`config.mk`:
```
export PLATFORM = ihp-sg13g2
export DESIGN_NAME = op_sequencer
export DESIGN_NICKNAME = d
export VERILOG_FILES = /design/src/rtl/op_sequencer.sv
export SDC_FILE = /design/constraint.sdc
export NUM_CORES = 1
export LEC_CHECK = 0
export BUFFER_PORTS_ARGS = -buffer_cell sg13g2_buf_1
export CORE_MARGIN = 30
export CORE_UTILIZATION = 64
export DETAILED_ROUTE_END_ITERATION = 16
export PLACE_DENSITY = 0.87
export SLEW_MARGIN = 20
export SYNTH_ARGS = -nofsm -noshare
export SYNTH_HDL_FRONTEND = slang
export SYNTH_SLANG_ARGS = --single-unit
```
`constraint.sdc`:
```
create_clock -name clock -period 2.9 [get_ports clock]
set_input_delay 0.58 -clock clock [delete_from_list [all_inputs] [get_ports clock]]
set_output_delay 0.58 -clock clock [all_outputs]
set_load 0.1 [all_outputs]
```
`src/rtl/op_sequencer.sv`:
```
// op_sequencer: drives a 16-entry program into an external ALU, one instruction per cycle.
// The ALU's accumulator is cleared first and captured at the end of the run.
// The block records the first ALU error and, optionally, stops the program on it.
module op_sequencer #(
    parameter bit HALT_ON_ERR = 1'b1
) (
    input  logic        clock,
    input  logic        reset,
    input  logic        wr_en,
    input  logic [3:0]  wr_addr,
    input  logic [3:0]  wr_opcode,
    input  logic [31:0] wr_operand,
    input  logic [4:0]  prog_len,
    input  logic        start,
    input  logic [63:0] acc_in,
    input  logic [1:0]  err_in,
    output logic [3:0]  opcode,
    output logic [31:0] operand,
    output logic        busy,
    output logic        done,
    output logic [63:0] result,
    output logic        halt_err,
    output logic [1:0]  err_code,
    output logic [3:0]  err_pc
);

    typedef enum logic [2:0] {
        IDLE    = 3'd0,
        CLEAR   = 3'd1,
        RUN     = 3'd2,
        CAPTURE = 3'd3,
        DONE    = 3'd4
    } state_t;

    localparam logic [3:0] OP_NOP   = 4'b0000;
    localparam logic [3:0] OP_CLEAR = 4'b1101;

    state_t      state_reg, state_next;
    logic [3:0]  pc_reg, pc_next;
    logic [4:0]  len_reg, len_next;
    logic [63:0] result_reg, result_next;
    logic        halt_err_reg, halt_err_next;
    logic [1:0]  err_code_reg, err_code_next;
    logic [3:0]  err_pc_reg, err_pc_next;
    logic        err_hit;

    // Program store is read combinationally from the registered pc, so it
    // maps to distributed RAM rather than a block RAM with a read register.
    logic [3:0]  mem_op  [16];
    logic [31:0] mem_opd [16];

    // Program load: only accepted while idle, and reset blocks the write.
    always_ff @(posedge clock) begin
        if (!reset && wr_en && (state_reg == IDLE)) begin
            mem_op[wr_addr]  <= wr_opcode;
            mem_opd[wr_addr] <= wr_operand;
        end
    end

    // Error qualification: only the three non-zero codes count; an unknown
    // bus makes the comparison non-true, so it falls through as "no error".
    always_comb begin
        err_hit = 1'b0;
        if ((err_in == 2'b01) || (err_in == 2'b10) || (err_in == 2'b11)) begin
            err_hit = 1'b1;
        end
    end

    // State and datapath registers.
    always_ff @(posedge clock) begin
        if (reset) begin
            state_reg    <= IDLE;
            pc_reg       <= 4'd0;
            len_reg      <= 5'd0;
            result_reg   <= 64'd0;
            halt_err_reg <= 1'b0;
            err_code_reg <= 2'b00;
            err_pc_reg   <= 4'd0;
        end else begin
            state_reg    <= state_next;
            pc_reg       <= pc_next;
            len_reg      <= len_next;
            result_reg   <= result_next;
            halt_err_reg <= halt_err_next;
            err_code_reg <= err_code_next;
            err_pc_reg   <= err_pc_next;
        end
    end

    // Next-state logic and instruction bus.
    always_comb begin
        state_next    = state_reg;
        pc_next       = pc_reg;
        len_next      = len_reg;
        result_next   = result_reg;
        halt_err_next = halt_err_reg;
        err_code_next = err_code_reg;
        err_pc_next   = err_pc_reg;
        opcode        = OP_NOP;
        operand       = 32'd0;
        busy          = 1'b0;
        done          = 1'b0;
        unique case (state_reg)
            IDLE: begin
                if (start && (prog_len != 5'd0)) begin
                    len_next      = (prog_len > 5'd16) ? 5'd16 : prog_len;
                    result_next   = 64'd0;
                    halt_err_next = 1'b0;
                    err_code_next = 2'b00;
                    err_pc_next   = 4'd0;
                    state_next    = CLEAR;
                end
            end
            CLEAR: begin
                busy       = 1'b1;
                opcode     = OP_CLEAR;
                pc_next    = 4'd0;
                state_next = RUN;
            end
            RUN: begin
                busy    = 1'b1;
                opcode  = mem_op[pc_reg];
                operand = mem_opd[pc_reg];
                // First error of the run wins; later ones are not recorded.
                if (err_hit && !halt_err_reg) begin
                    halt_err_next = 1'b1;
                    err_code_next = err_in;
                    err_pc_next   = pc_reg;
                end
                if (err_hit && HALT_ON_ERR) begin
                    state_next = CAPTURE;
                end else if ({1'b0, pc_reg} == (len_reg - 5'd1)) begin
                    state_next = CAPTURE;
                end else begin
                    pc_next = pc_reg + 4'd1;
                end
            end
            CAPTURE: begin
                busy        = 1'b1;
                result_next = acc_in;
                state_next  = DONE;
            end
            DONE: begin
                done       = 1'b1;
                state_next = IDLE;
            end
            default: begin
                state_next = IDLE;
            end
        endcase
    end

    assign result   = result_reg;
    assign halt_err = halt_err_reg;
    assign err_code = err_code_reg;
    assign err_pc   = err_pc_reg;

endmodule

```
Yosys cells after proc, flatten, opt, wreduce, memory -nomap -nowiden

Memories as Yosys holds them, arrays and structs flattened. A register that Yosys moved wholly into a read port is not among the register bits.
Index checks and enable logic that the tools add are counted.

Register bits: 83
Bits in latches: 0
Memory bits (writable): 576
Memory bits (read-only): 0
Input bits: 115
Output and inout bits: 109
Logic and storage cells: 74
Memories: 2

Add/sub/neg operators: 2
Multipliers: 0
Divide/modulo/power cells: 0
$lt $le $gt $ge: 1
Eq/ne operators: 13
Shifts and indexed selects: 0
Muxes and demuxes: 30
Bitwise logic cells: 0
Reductions and logical operators: 19

Memory list:

| memory  | words | bits a word | read ports | clocked after memory_dff | write ports | RTL line | source |
|---|---|---|---|---|---|---|---|
| mem_opd | 16    | 32          | 1          | 1                        | 1           | 50       | `logic [31:0] mem_opd [16];` |
| mem_op  | 16    | 4           | 1          | 1                        | 1           | 49       | `logic [3:0] mem_op [16];` |

Operators by type and width:

| kind                                                                  | number |
|---|---|
| 64-bit case mux with 2 select lines                                   | 1 |
| 64-bit 2-to-1 mux                                                     | 1 |
| 32-bit 2-to-1 mux                                                     | 1 |
| 4-bit 2-to-1 mux                                                      | 8 |
| 4-bit case mux with 2 select lines                                    | 3 |
| 3-bit case mux with 4 select lines                                    | 1 |
| 3-bit 2-to-1 mux                                                      | 3 |
| 1-bit 2-to-1 mux                                                      | 7 |
| 3-bit by 2-bit equality test with 1-bit output, second input constant | 2 |
| 2-bit != test, second input constant                                  | 3 |
| 2-bit AND reduction                                                   | 3 |
| 3-bit AND reduction                                                   | 2 |
| 2-bit nonzero test                                                    | 3 |
| 4-bit by 5-bit equality test with 1-bit output                        | 1 |
| 5-bit > comparator, second input constant                             | 1 |
| 5-bit 2-to-1 mux                                                      | 1 |
| 5-bit nonzero test                                                    | 1 |
| 5-bit by 1-bit subtractor with 5-bit output, second input constant    | 1 |
| 4-bit by 1-bit adder with 4-bit output, second input constant         | 1 |
| 2-bit equality test, second input constant                            | 2 |
| 1-bit logical AND                                                     | 4 |
| 2-bit 2-to-1 mux                                                      | 2 |
| 2-bit case mux with 2 select lines                                    | 1 |
| 3-bit by 1-bit equality test with 1-bit output, second input constant | 1 |
| other kinds (9)                                                       | 11 |

Longest topological paths before layout

Gate-level depths: netlist (run 1).

Depth in word-level cells: 8
Gate-level depth with buffers: 12
Mapped depth without buffers: 6

Least setup slack after synthesis (run 1)

OpenSTA, ideal clock, no wires.

Path kind: register to output
Start: register with a tool-made name
End: output port opcode[0]
Arrival: 1.739 ns
Required time: 2.320 ns
Path slack: 0.581 ns
Cell stages (with the launch flop): 7
Path buffers: 2
Cells stage by stage: dfrbpq_1 buf_1 buf_1 mux4_1 mux4_1 inv_1 o21ai_1

RTL lines:

| item             | RTL line | source |
|---|---|---|
| end: declaration | 17       | `output logic [3:0] opcode,` |

==> results of run 1 <==
## worst register-to-register path: stages, from the launching register on
cell	delay (ns)
dfrbpq_1	0.24
nor2_2	0.13
and4_1	0.28
and2_1	0.17
nand2b_2	0.09
nor2_1	0.48
buf_2	0.30
buf_8	0.14
mux2_1	0.17
## final cells by class
type                    instances  area (sq um)
flip-flops and latches        663         32480
multi-input cells            1069         20210
fillers                      2809         19030
clock buffers                 113          5126
tie cells                     663          4812
repair buffers                505          4037
inverters                      15         81.65
clock inverters                 1         5.443
## Yosys cell counts (4+ instances only)
library cell    n  area, sq um
buf_2          27        244.9
nand4_1         5        54.43
buf_8          53         1250
buf_1         135        979.8
nand2b_1       10        90.72
nand3_1         5        45.36
nor2b_1         4        36.29
mux2_1        586        10630
inv_1          15        81.65
a22oi_1        64        694.3
buf_16          8        362.9
nor2_1         89        645.9
and2_1         36        326.6
nor3_2          4        65.32
or2_1           5        45.36
o21ai_1         7        63.50
a21oi_1        18        163.3
dfrbpq_1      663        32480
nor3_1         13        117.9
nand2_1        20        145.2
mux4_1        177         6744
nor4_1          6        65.32
buf_4           6        87.09
## per-layer routing
layer	share of wire, %	wire, um	GRT usage (%)
Metal5	0.0027	3	0
Metal3	46	51630	18.65
Metal2	52	57830	27.34
Metal4	2.2	2428	0.1031
## through the flow
stage	power [mW]	cells	setup WS, ns
after detailed placement	17.57	2915	0.3610
after floorplan	16.93	2639	0.5809
final	26.00	3029	0.1479
after CTS	25.95	3029	0.09168
after global placement	17.38	2915	0.4133
after global routing	26.57	3029	0.01537
## logic make-up (layout without fill, tap and decap cells)
| kind of cell | count (synthesis) | in the layout | share of synthesized area [%] |
|---|---|---|---|
| and+or+nand+nor | 209 | 209 | 3.218 |
| buffers and inverters | 244 | 634 | 5.398 |
| other | 1 | 663 | 0.01303 |
| muxes | 763 | 763 | 31.20 |
| xor gates and xnor gates | 5 | 5 | 0.1303 |
| DFF | 663 | 663 | 58.31 |
| AOI/OAI and AO/OA | 92 | 92 | 1.729 |
## where the power goes
part | switching (mW) | internal [mW] | total [mW]
registers | 0.663 | 14.6 | 15.3
logic | 0.975 | 1.32 | 2.29
clock network | 2.75 | 5.65 | 8.40
## what timing repair did
item,in CTS,in global routing
gates resized for setup,0,1
setup endpoints to repair,0,1
hold buffers,0,0
## worst paths after layout
kind | to | slack, ns | cells after the start
setup / recovery | operand[8] | 0.15 | 8
hold / removal | err_pc[1]$_SDFFE_PP0P_ | 0.29 | 2
setup reg to reg | mem_opd[9][23]$_DFFE_PP_ | 0.77 | 8
hold reg to reg | err_pc[1]$_SDFFE_PP0P_ | 0.29 | 2
==> out/results.txt, run 1 <==
After clock tree synthesis, the clock-pin slew on the worst setup and hold paths is 0.02 ns. The synthesis-to-layout area growth was 19.83%; the total negative slack was 0 ns. For the number of violations reported at the end of detailed-routing iteration 0, the log shows 1105. For the pin with the worst max-slew slack, the measured transition is 0.6671 ns.

The critical path goes through buf_8 -> buf_8 -> buf_4 -> buf_2 -> mux4_1 -> mux4_1 -> and2_1 -> buf_4. The worst register-to-register path begins at state_reg[2]$_SDFFE_PP0P_. Measured along the y axis, the die boundary spans 355.0 um.

Among all flip-flop cells after synthesis, the most frequent one is dfrbpq_1. TritonCTS built the clock tree. The tools report the number of max-fanout violations in the final report as 1. For the sum of overflow across all layers after global routing, the log shows 0. The final critical path takes up 94.90% of the cycle. The remaining antenna violation count came out at 0. The setup path with the least slack is of type reg -> out.

The worst relative slew slack was 73.40%; the worst clock skew on the final layout was 0.01052 ns. The initial antenna violation count came out at 0. The largest driver fanout on the critical path was 8. In the final design database the tool counted 3132 nets. In this run the power density over the cells is 389.5 mW/mm^2.

In this run the most critical hold path is launched from err_pc[1]$_SDFFE_PP0P_. The summed instance area of the synthesized netlist came out at 0.05570 sq mm. Cells fill 77.81% of the core in the end. Worst path arrival time: 2.17 ns. The largest net degree at the start of global routing is 17. The count of final hold-check violations came out at 0. The number of synthesized register bits was 663. The total length of routed wires was 111900 um. The logs give 58.31% for the sequential element share of the synthesized area and 0 for the final routed DRC violation total. Clock tree synthesis selected as its root buffer the cell buf_16. On the critical path the largest part of the delay comes from buffers and inverters. The logs give 0 for the final count of negative-setup-slack endpoints and 3 for the maximum buffer depth of the clock tree. The tool flagged a number of max-cap violations equal to 0. Summed over all nets, the half-perimeter wirelength after detailed placement is 81920 um. The worst hold path belongs to the class reg -> reg.

Cell with the largest stage delay on the worst path: dfrbpq_1. The run gives 1977 as the post-synthesis cell count. The worst voltage drop across the vdd grid was 4.751 mV; the number of slew-limit violations in the final report was 0.

For this run, the top clock speed supported by timing is 363.4 MHz. For the wire length of the first global-routing pass, the log shows 166000 um. In this design, the stage delay of the slowest critical-path cell is 0.39 ns. The leakage power of the design is 1747 nW, and the diode insertion count for antenna repair is 0. After routing the design area is 0.06675 sq mm. The number of buffers and inverters on the critical path is 5.

Dividing the detail-routed via count by the number of cells gives 6.261. Dividing the synthesized area by the synthesized cell count gives 28.17 sq um. The Yosys warning count came out at 1. TritonCTS created 100 clock buffers. In the layout the commonest cells are dfrbpq_1 (663), tiehi (663), mux2_1 (586). The number of global-route vias before repair came out at 20.42k. For this block, the via count after detailed routing is 18.97k. The kind of capture point of the worst setup path is a primary output.

Clock latency on the worst-skew pair, taken at its later pin, is 0.33 ns. In this run the cell area measured after placement is 0.06162 sq mm. STA classifies the critical path startpoint as a flop.

224 I/O pins were placed. The flow ran to the end, but the final reports show violations. The total routing usage reported by global routing is 11.32%. The number of input and output port buffers inserted came out at 223.

The checks that failed: fanout limit. For this floorplan the total number of well-tap instances is 0. The floorplan has 77 rows.

Buffers added to address setup during post-CTS repair amount to 0. Area of the die: 0.1260 sq mm. Setup repair after global routing left no endpoint under its margin. At the end of routability-driven placement, the weighted congestion stood at 0.6031. The H-tree depth is 4, and the average wire per cell in the routed design is 36.94 um.

The number of distinct library cells after synthesis is 35, and the fraction of final layout cells sized beyond drive strength 1 is 6.669%. After floorplanning, the core was sized to cover 0.08578 sq mm. Once the floorplan was initialized, standard cells occupied 64.93% of the core. Data on the critical path is required at its endpoint by 2.32 ns. The first TritonRoute pass finished after 4 iterations. After layout, the minimum clock period comes to 2.752 ns. Final hold analysis gives a worst-case slack of 0.2907 ns. The clock sink count was 663; the flip-flop count of the largest register after layout was 512. In this run the horizontal extent of the chip is 355.0 um.
Note: power is estimated with default switching activity, not from simulation.
==> inputs of run 2 (changes only) <==
--- a/config.mk
+++ b/config.mk
@@ -7,9 +7,10 @@
 export LEC_CHECK = 0
 export BUFFER_PORTS_ARGS = -buffer_cell sg13g2_buf_1
 export CORE_MARGIN = 30
-export CORE_UTILIZATION = 64
+export CORE_UTILIZATION = 65
+export CTS_BUF_LIST = sg13g2_buf_8
 export DETAILED_ROUTE_END_ITERATION = 16
-export PLACE_DENSITY = 0.87
+export PLACE_DENSITY = 0.89
 export SLEW_MARGIN = 20
 export SYNTH_ARGS = -nofsm -noshare
 export SYNTH_HDL_FRONTEND = slang
==> out/results.txt, run 2 (synthesis gave the netlist of run 1 again) <==
After the first detailed-routing iteration, the DRC count stood at 959. Pin placement for this block handled 224 I/O pins. The number of placed instances, taps included was 2918. The tree is rooted in a buf_8.

The run gives 0 as the sum of overflow across all layers after global routing. The worst clock skew on the final layout is 0.01030 ns, and the total length of routed wires is 106100 um. The tools report the Metal2 routed wirelength after detailed routing as 54490 um.

After detailed routing, the Metal3 layer carries 49520 um of wire. The worst register-to-register path has a depth of 8. STA classifies the critical path endpoint as a primary output. The via density per instance is 6.185, and the clock sink count is 663.

The number of vias after detailed routing is 18.75k. The flip-flop and latch area is 0.03248 sq mm, and the register clock-pin slew on the reported worst setup and hold paths is 0.03 ns. The first global-routing pass estimated 157000 um of wire. The worst voltage drop across the vdd grid is 4.752 mV. The topmost layer with routed signal wires is Metal5. The floorplan has 77 rows. In this run the post-CTS setup repair buffer count came out at 0.

Buffers placed on the I/O ports in this run total 223. The tools report the area of the die as 0.1244 sq mm. The logs give 20.09k for the number of global-route vias before repair and 2.10 ns for the worst path arrival time. Number of search-and-repair iterations in the first detailed-routing pass: 5. STA puts the critical path data required time at 2.32 ns. The measured slew at the worst slew-check pin is 0.6011 ns.

Setup total negative slack on the finished layout was measured at 0 ns. The number of fill cells was 2969. Derived from the worst setup path, the maximum achievable clock frequency is 372.7 MHz. From left edge to right edge, the die measures 352.7 um. Setup violations remaining at the end of the flow were counted as 0.

The remaining antenna violation count was 0; the ratio of total power to cell area was 351.8 mW/mm^2. In the routed design, unresolved DRC markers number 0. Setup repair after global routing left no endpoint under its margin. After the flow finishes, the layout carries non-filler instances totaling 3032. The net count of the finished layout is 3135, and the minimum clock period after layout is 2.683 ns.

In this run the deepest clock path goes through 3 buffers. The logs give 2023 um for the length of routed Metal4 wiring and 0.2926 ns for the worst hold slack. The placeable core region came out at 0.08508 sq mm. The die is 352.7 um tall. The logs give 1 for the number of max-fanout violations in the final report and 17 for the largest net degree at the start of global routing.

TritonCTS created 100 clock buffers. For the initial antenna violation count, the log shows 0. Clock latency on the worst-skew pair, taken at its later pin, is 0.37 ns. The flip-flop count of the largest register after layout was 512; the area occupied by multi-input gates was 0.02021 sq mm.

The worst setup path category is reg -> out. Routability-driven placement finished with a final weighted congestion of 0.6082. The average wire per cell in the routed design works out to 34.98 um. Measured against its own limit, the worst slew margin works out to 76.03%. The initial utilization of the core area, before any placement, comes to 65.47%. The path class of the tightest hold or removal check is reg -> reg.

The diode insertion count for antenna repair came out at 0. Largest driver fanout on the critical path: 8. In this run the static leakage power is 1776 nW. The number of cells on the worst hold path came out at 2. The number of slew-limit violations in the final report is 0. Leaving out fill and tap cells, the most frequent cells in the layout are dfrbpq_1 (663), tiehi (663), mux2_1 (586). The HPWL after detailed placement came out at 80390 um. Of the cells placed in the final design, the portion with a size suffix greater than 1 is 6.893%. The synthesis-to-layout area growth came out at 15.39%. The number of well-tap cells placed was 0; the number of max-cap violations was 0. TritonCTS built the clock tree.

The H-tree depth is 4, and the total routing usage reported by global routing is 10.89%. The flow ran to the end, but the final reports show violations. The worst path uses 92.52% of the clock period. For the number of hold-repair buffers added at the cts stage, the log shows 0.

The tools report the startpoint class of the critical path as a flop. The number of gates resized after CTS was 0. The final reports fail on fanout limit. The run gives 0 as the count of final hold-check violations.
[run 2: cell count changes in the layout (fill, tap and decap cells not counted), sizes merged]
cell  previous run  this run
buf            618       621
[run 2: layout make-up]
class	instances	area share, %
clock buffers	113	4.147
clock inverters	1	0.008469
inverters	15	0.1270
multi-input cells	1069	31.44
flip-flops and latches	663	50.53
tie cells	663	7.487
repair buffers	508	6.256
[run 2: routing by layer]
metal	track usage, %	up-vias
Metal5	0	-
Metal1	-	9377
Metal2	26.34	9026
Metal3	17.97	342
Metal4	0.02744	7
[run 2: final timing paths]
kind                             start                        to  slack [ns]
min             err_pc[2]$_SDFFE_PP0P_    err_pc[2]$_SDFFE_PP0P_        0.29
max reg2reg  state_reg[1]$_SDFFE_PP0P_  mem_opd[4][11]$_DFFE_PP_        0.74
min reg2reg     err_pc[2]$_SDFFE_PP0P_    err_pc[2]$_SDFFE_PP0P_        0.29
max                               flop               operand[28]        0.22
[run 2: report_power, final]
| part | total (mW) | switching, mW | internal [mW] |
|---|---|---|---|
| sequential | 15.2 | 0.628 | 14.6 |
| combinational | 2.25 | 0.941 | 1.31 |
| clock | 5.12 | 2.25 | 2.86 |
[run 2: stage by stage]
step / utilization, % / power (mW) / area [sq um] / worst slack [ns]
after floorplan: - / 16.93 / 60500 / 0.5809
after global placement: 72.40 / 17.37 / 61600 / 0.5145
after detailed placement: 72.40 / 17.54 / 61600 / 0.3802
after CTS: 75.54 / 22.59 / 64270 / 0.1723
after global routing: 75.54 / 23.19 / 64270 / 0.02309
final: 75.54 / 22.61 / 64270 / 0.2170
[run 2: critical path: stages (launching register included)]
cell      delay [ns]
dfrbpq_1        0.37
buf_1           0.17
buf_1           0.37
mux4_1          0.20
nand2b_1        0.09
a21oi_1         0.10
a21oi_1         0.08
nor2_1          0.09
buf_2           0.25
==> inputs of run 3 (changes only) <==
--- a/config.mk
+++ b/config.mk
@@ -7,10 +7,12 @@
 export LEC_CHECK = 0
 export BUFFER_PORTS_ARGS = -buffer_cell sg13g2_buf_1
 export CORE_MARGIN = 30
-export CORE_UTILIZATION = 65
+export CORE_UTILIZATION = 55
 export CTS_BUF_LIST = sg13g2_buf_8
+export CTS_CLUSTER_SIZE = 5
 export DETAILED_ROUTE_END_ITERATION = 16
-export PLACE_DENSITY = 0.89
+export PLACE_DENSITY = 0.8
+export SETUP_SLACK_MARGIN = 0.05
 export SLEW_MARGIN = 20
 export SYNTH_ARGS = -nofsm -noshare
 export SYNTH_HDL_FRONTEND = slang
==> constraint.sdc (replaced) <==
create_clock -name clock -period 2.34 [get_ports clock]
set_input_delay 0.468 -clock clock [delete_from_list [all_inputs] [get_ports clock]]
set_output_delay 0.468 -clock clock [all_outputs]
set_load 0.1 [all_outputs]
==> out/results.txt, run 3 (synthesis gave the netlist of run 1 again) <==
The top cell types in the final layout, fill and taps aside, are tiehi (663), dfrbpq_1 (660), mux2_1 (586). After legalization and detailed placement, the total HPWL measured 80210 um. For the number of search-and-repair iterations in the first detailed-routing pass, the log shows 5. The area of the die came out at 0.1431 sq mm.

Clock latency on the worst-skew pair, taken at its later pin, is 0.44 ns. The final design area excluding fillers is 0.06708 sq mm. Summing over every cut layer, the via total after detailed routing is 18.67k.

The logs give 9.2% for the combinational cell fraction of total power and 806 for the number of violations reported at the end of detailed-routing iteration 0. The flip-flop count of the largest register after layout was 512. The worst register-to-register path begins at state_reg[2]$_SDFFE_PP0P_.

The final count of negative-setup-slack endpoints is 0. Of the total power, registers draw 61.0%. In this run, CTS created clock tree buffers numbering 182. At the pin with the least slew margin, the transition time is 0.4828 ns. The worst hold path belongs to the class in -> reg. The clock drives 663 sinks. The y dimension of the die was 378.2 um.

After global routing the overflow that remains totals 0. Startpoint class of the critical path: a flop. In the final routing, the length of wire on Metal2 measures 56330 um.

The final critical path takes up 94.15% of the cycle. Hold repair after CTS inserted 0 buffers. Length of routed Metal4 wiring: 1603 um.

The largest single stage delay on the critical path is 0.27 ns. The tools report the number of global-route vias before repair as 20.58k. The number of max-fanout violations in the final report was 1.

Along the worst path, the maximum fanout reaches 5. The checks that failed: fanout limit. The count of final hold-check violations is 0, and the cell depth of the worst setup path is 7. The maximum operating frequency is 453.9 MHz.

The setup path with the least slack is of type reg -> out. Max-cap violations in this run came to 0. No sink is reached through more buffers than the 4 on the longest clock path. In the routed layout, each cell is associated on average with a via count of 5.984. The worst path arrival time was 1.74 ns; the total I/O pin count was 224. The cell depth of the worst flop-to-flop path is 7. Summed over all nets, wire length on Metal3 after detailed routing comes to 49700 um.

Most frequent standard cell in the layout excluding fill and tap cells: tiehi. The worst clock skew on the final layout is 0.01881 ns. The reported net switching power was 5.286 mW; the largest net degree at the start of global routing was 17. Measured on the finished design, the core utilization comes to 66.49%. The worst path required time is 1.87 ns. The root buffer cell chosen for the clock tree is buf_8. On the critical path, the stage with the largest delay is an instance of o21ai_1. The worst hold slack was 0.2332 ns; the wire length of the first global-routing pass was 160700 um.

TritonCTS built the clock tree. The core region is 0.1009 sq mm. Once routing completed, OpenROAD measured the worst setup slack at 0.1370 ns. The width of the chip came out at 378.2 um.

VDD sags by at most 3.404 mV. After the last flow step, the layout net total stands at 3231. The worst setup path is captured at a primary output.

The run finished, with violations left. For the H-tree depth, the log shows 5. The register clock-pin slew on the reported worst setup and hold paths works out to 0.03 ns. The fraction of final layout cells sized beyond drive strength 1 is 11.15%. For the worst relative slew slack, the log shows 80.74%. Global routing consumed, over all layers together, 9.707% of the routing resources.

Power share of the clock group: 29.8%. Together, buffers and inverters on the worst path number 4. The capture point of the critical path was opcode[3]. Broken down by cell family, the worst path's largest delay share belongs to buffers and inverters. Minimum clock period after layout: 2.203 ns. The internal power of the cells totals 25.68 mW.

During tapcell insertion the tool placed 0 well taps. The final routed DRC violation total came out at 0. In this run the register-to-register setup slack is 0.40 ns. Of the total power, the share spent switching nets is 17.07%.

The starting density of the core was 55.21%. The critical path goes through buf_8 -> buf_16 -> mux4_1 -> mux4_1 -> inv_2 -> o21ai_1 -> buf_8. The average wire per cell in the routed design works out to 34.50 um. The number of input and output port buffers inserted came out at 223. The number of core rows is 84, and the cell area after placement is 0.06224 sq mm. Prior to clock tree synthesis, the placed netlist has a worst setup slack of 0.09551 ns.

The detail route stage leaves a number of antenna-violating nets equal to 0. The final layout contains routed wiring with a total length of 107600 um. The ratio of total power to cell area works out to 461.6 mW/mm^2.

The critical register-to-register path endpoint is mem_opd[3][14]$_DFFE_PP_. In this run the static leakage power is 2634 nW. The logs give 0 for the diode insertion count for antenna repair and 1 for the initial antenna violation count. The routability congestion estimate from global placement was 0.6265; the synthesis-to-layout area growth was 20.43%. For the number of slew-limit violations in the final report, the log shows 0. Setup repair after global routing could not meet its margin everywhere.
-- run 3: cell count changes in the layout (fill, tap and decap cells not counted), sizes merged --
cell	before	now
buf	621	709
-- run 3: area by class of cell --
class	instances	area, sq um
fill	4247	33810
tie	663	4812
clock inverter	1	7.258
timing repair buffer	522	5060
multi-input combinational	1069	20220
sequential	663	32490
clock buffer	187	4411
inverter	15	83.46
-- run 3: stage by stage --
step | cells | setup TNS (ns) | power [mW]
after global routing | 3120 | -0.01149 | 31.87
after detailed placement | 2930 | 0 | 21.78
after floorplan | 2639 | 0 | 20.98
after global placement | 2930 | 0 | 21.61
final | 3120 | 0 | 30.97
after CTS | 3120 | 0 | 30.97
-- run 3: timing repair --
action	4_1_cts	5_1_grt
pin swaps	1	1
gates resized for setup	49	25
setup endpoints to repair	36	31
setup buffers	2	0
-- run 3: power groups by stage --
stage / clock network [mW] / registers, mW / logic (mW)
after floorplan: 0 / 18.8 / 2.23
after global placement: 0 / 18.9 / 2.70
after detailed placement: 0 / 19.0 / 2.78
after CTS: 9.25 / 18.9 / 2.82
after global routing: 9.77 / 19.0 / 3.06
final: 9.22 / 18.9 / 2.85
-- run 3: worst min path at each step --
| stage | start | end | cells after the start | slack [ns] |
|---|---|---|---|---|
| after global routing | acc_in[15] | result[15]$_SDFFE_PP0P_ | 3 | 0.17 |
| after global placement | err_pc[1]$_SDFFE_PP0P_ | err_pc[1]$_SDFFE_PP0P_ | 2 | 0.28 |
| after detailed placement | err_pc[2]$_SDFFE_PP0P_ | err_pc[2]$_SDFFE_PP0P_ | 2 | 0.29 |
| final | wr_operand[22] | mem_opd[3][22]$_DFFE_PP_ | 2 | 0.23 |
| after floorplan | mem_opd[13][18]$_DFFE_PP_ | mem_opd[13][18]$_DFFE_PP_ | 1 | 0.30 |
| after CTS | acc_in[25] | result[25]$_SDFFE_PP0P_ | 3 | 0.18 |
-- run 3: per-layer routing --
| layer | track usage, % | share of wire, % |
|---|---|---|
| Metal5 | 0 | 0.0065 |
| Metal4 | 0.1031 | 1.5 |
| Metal3 | 16.16 | 46 |
| Metal2 | 23.20 | 52 |
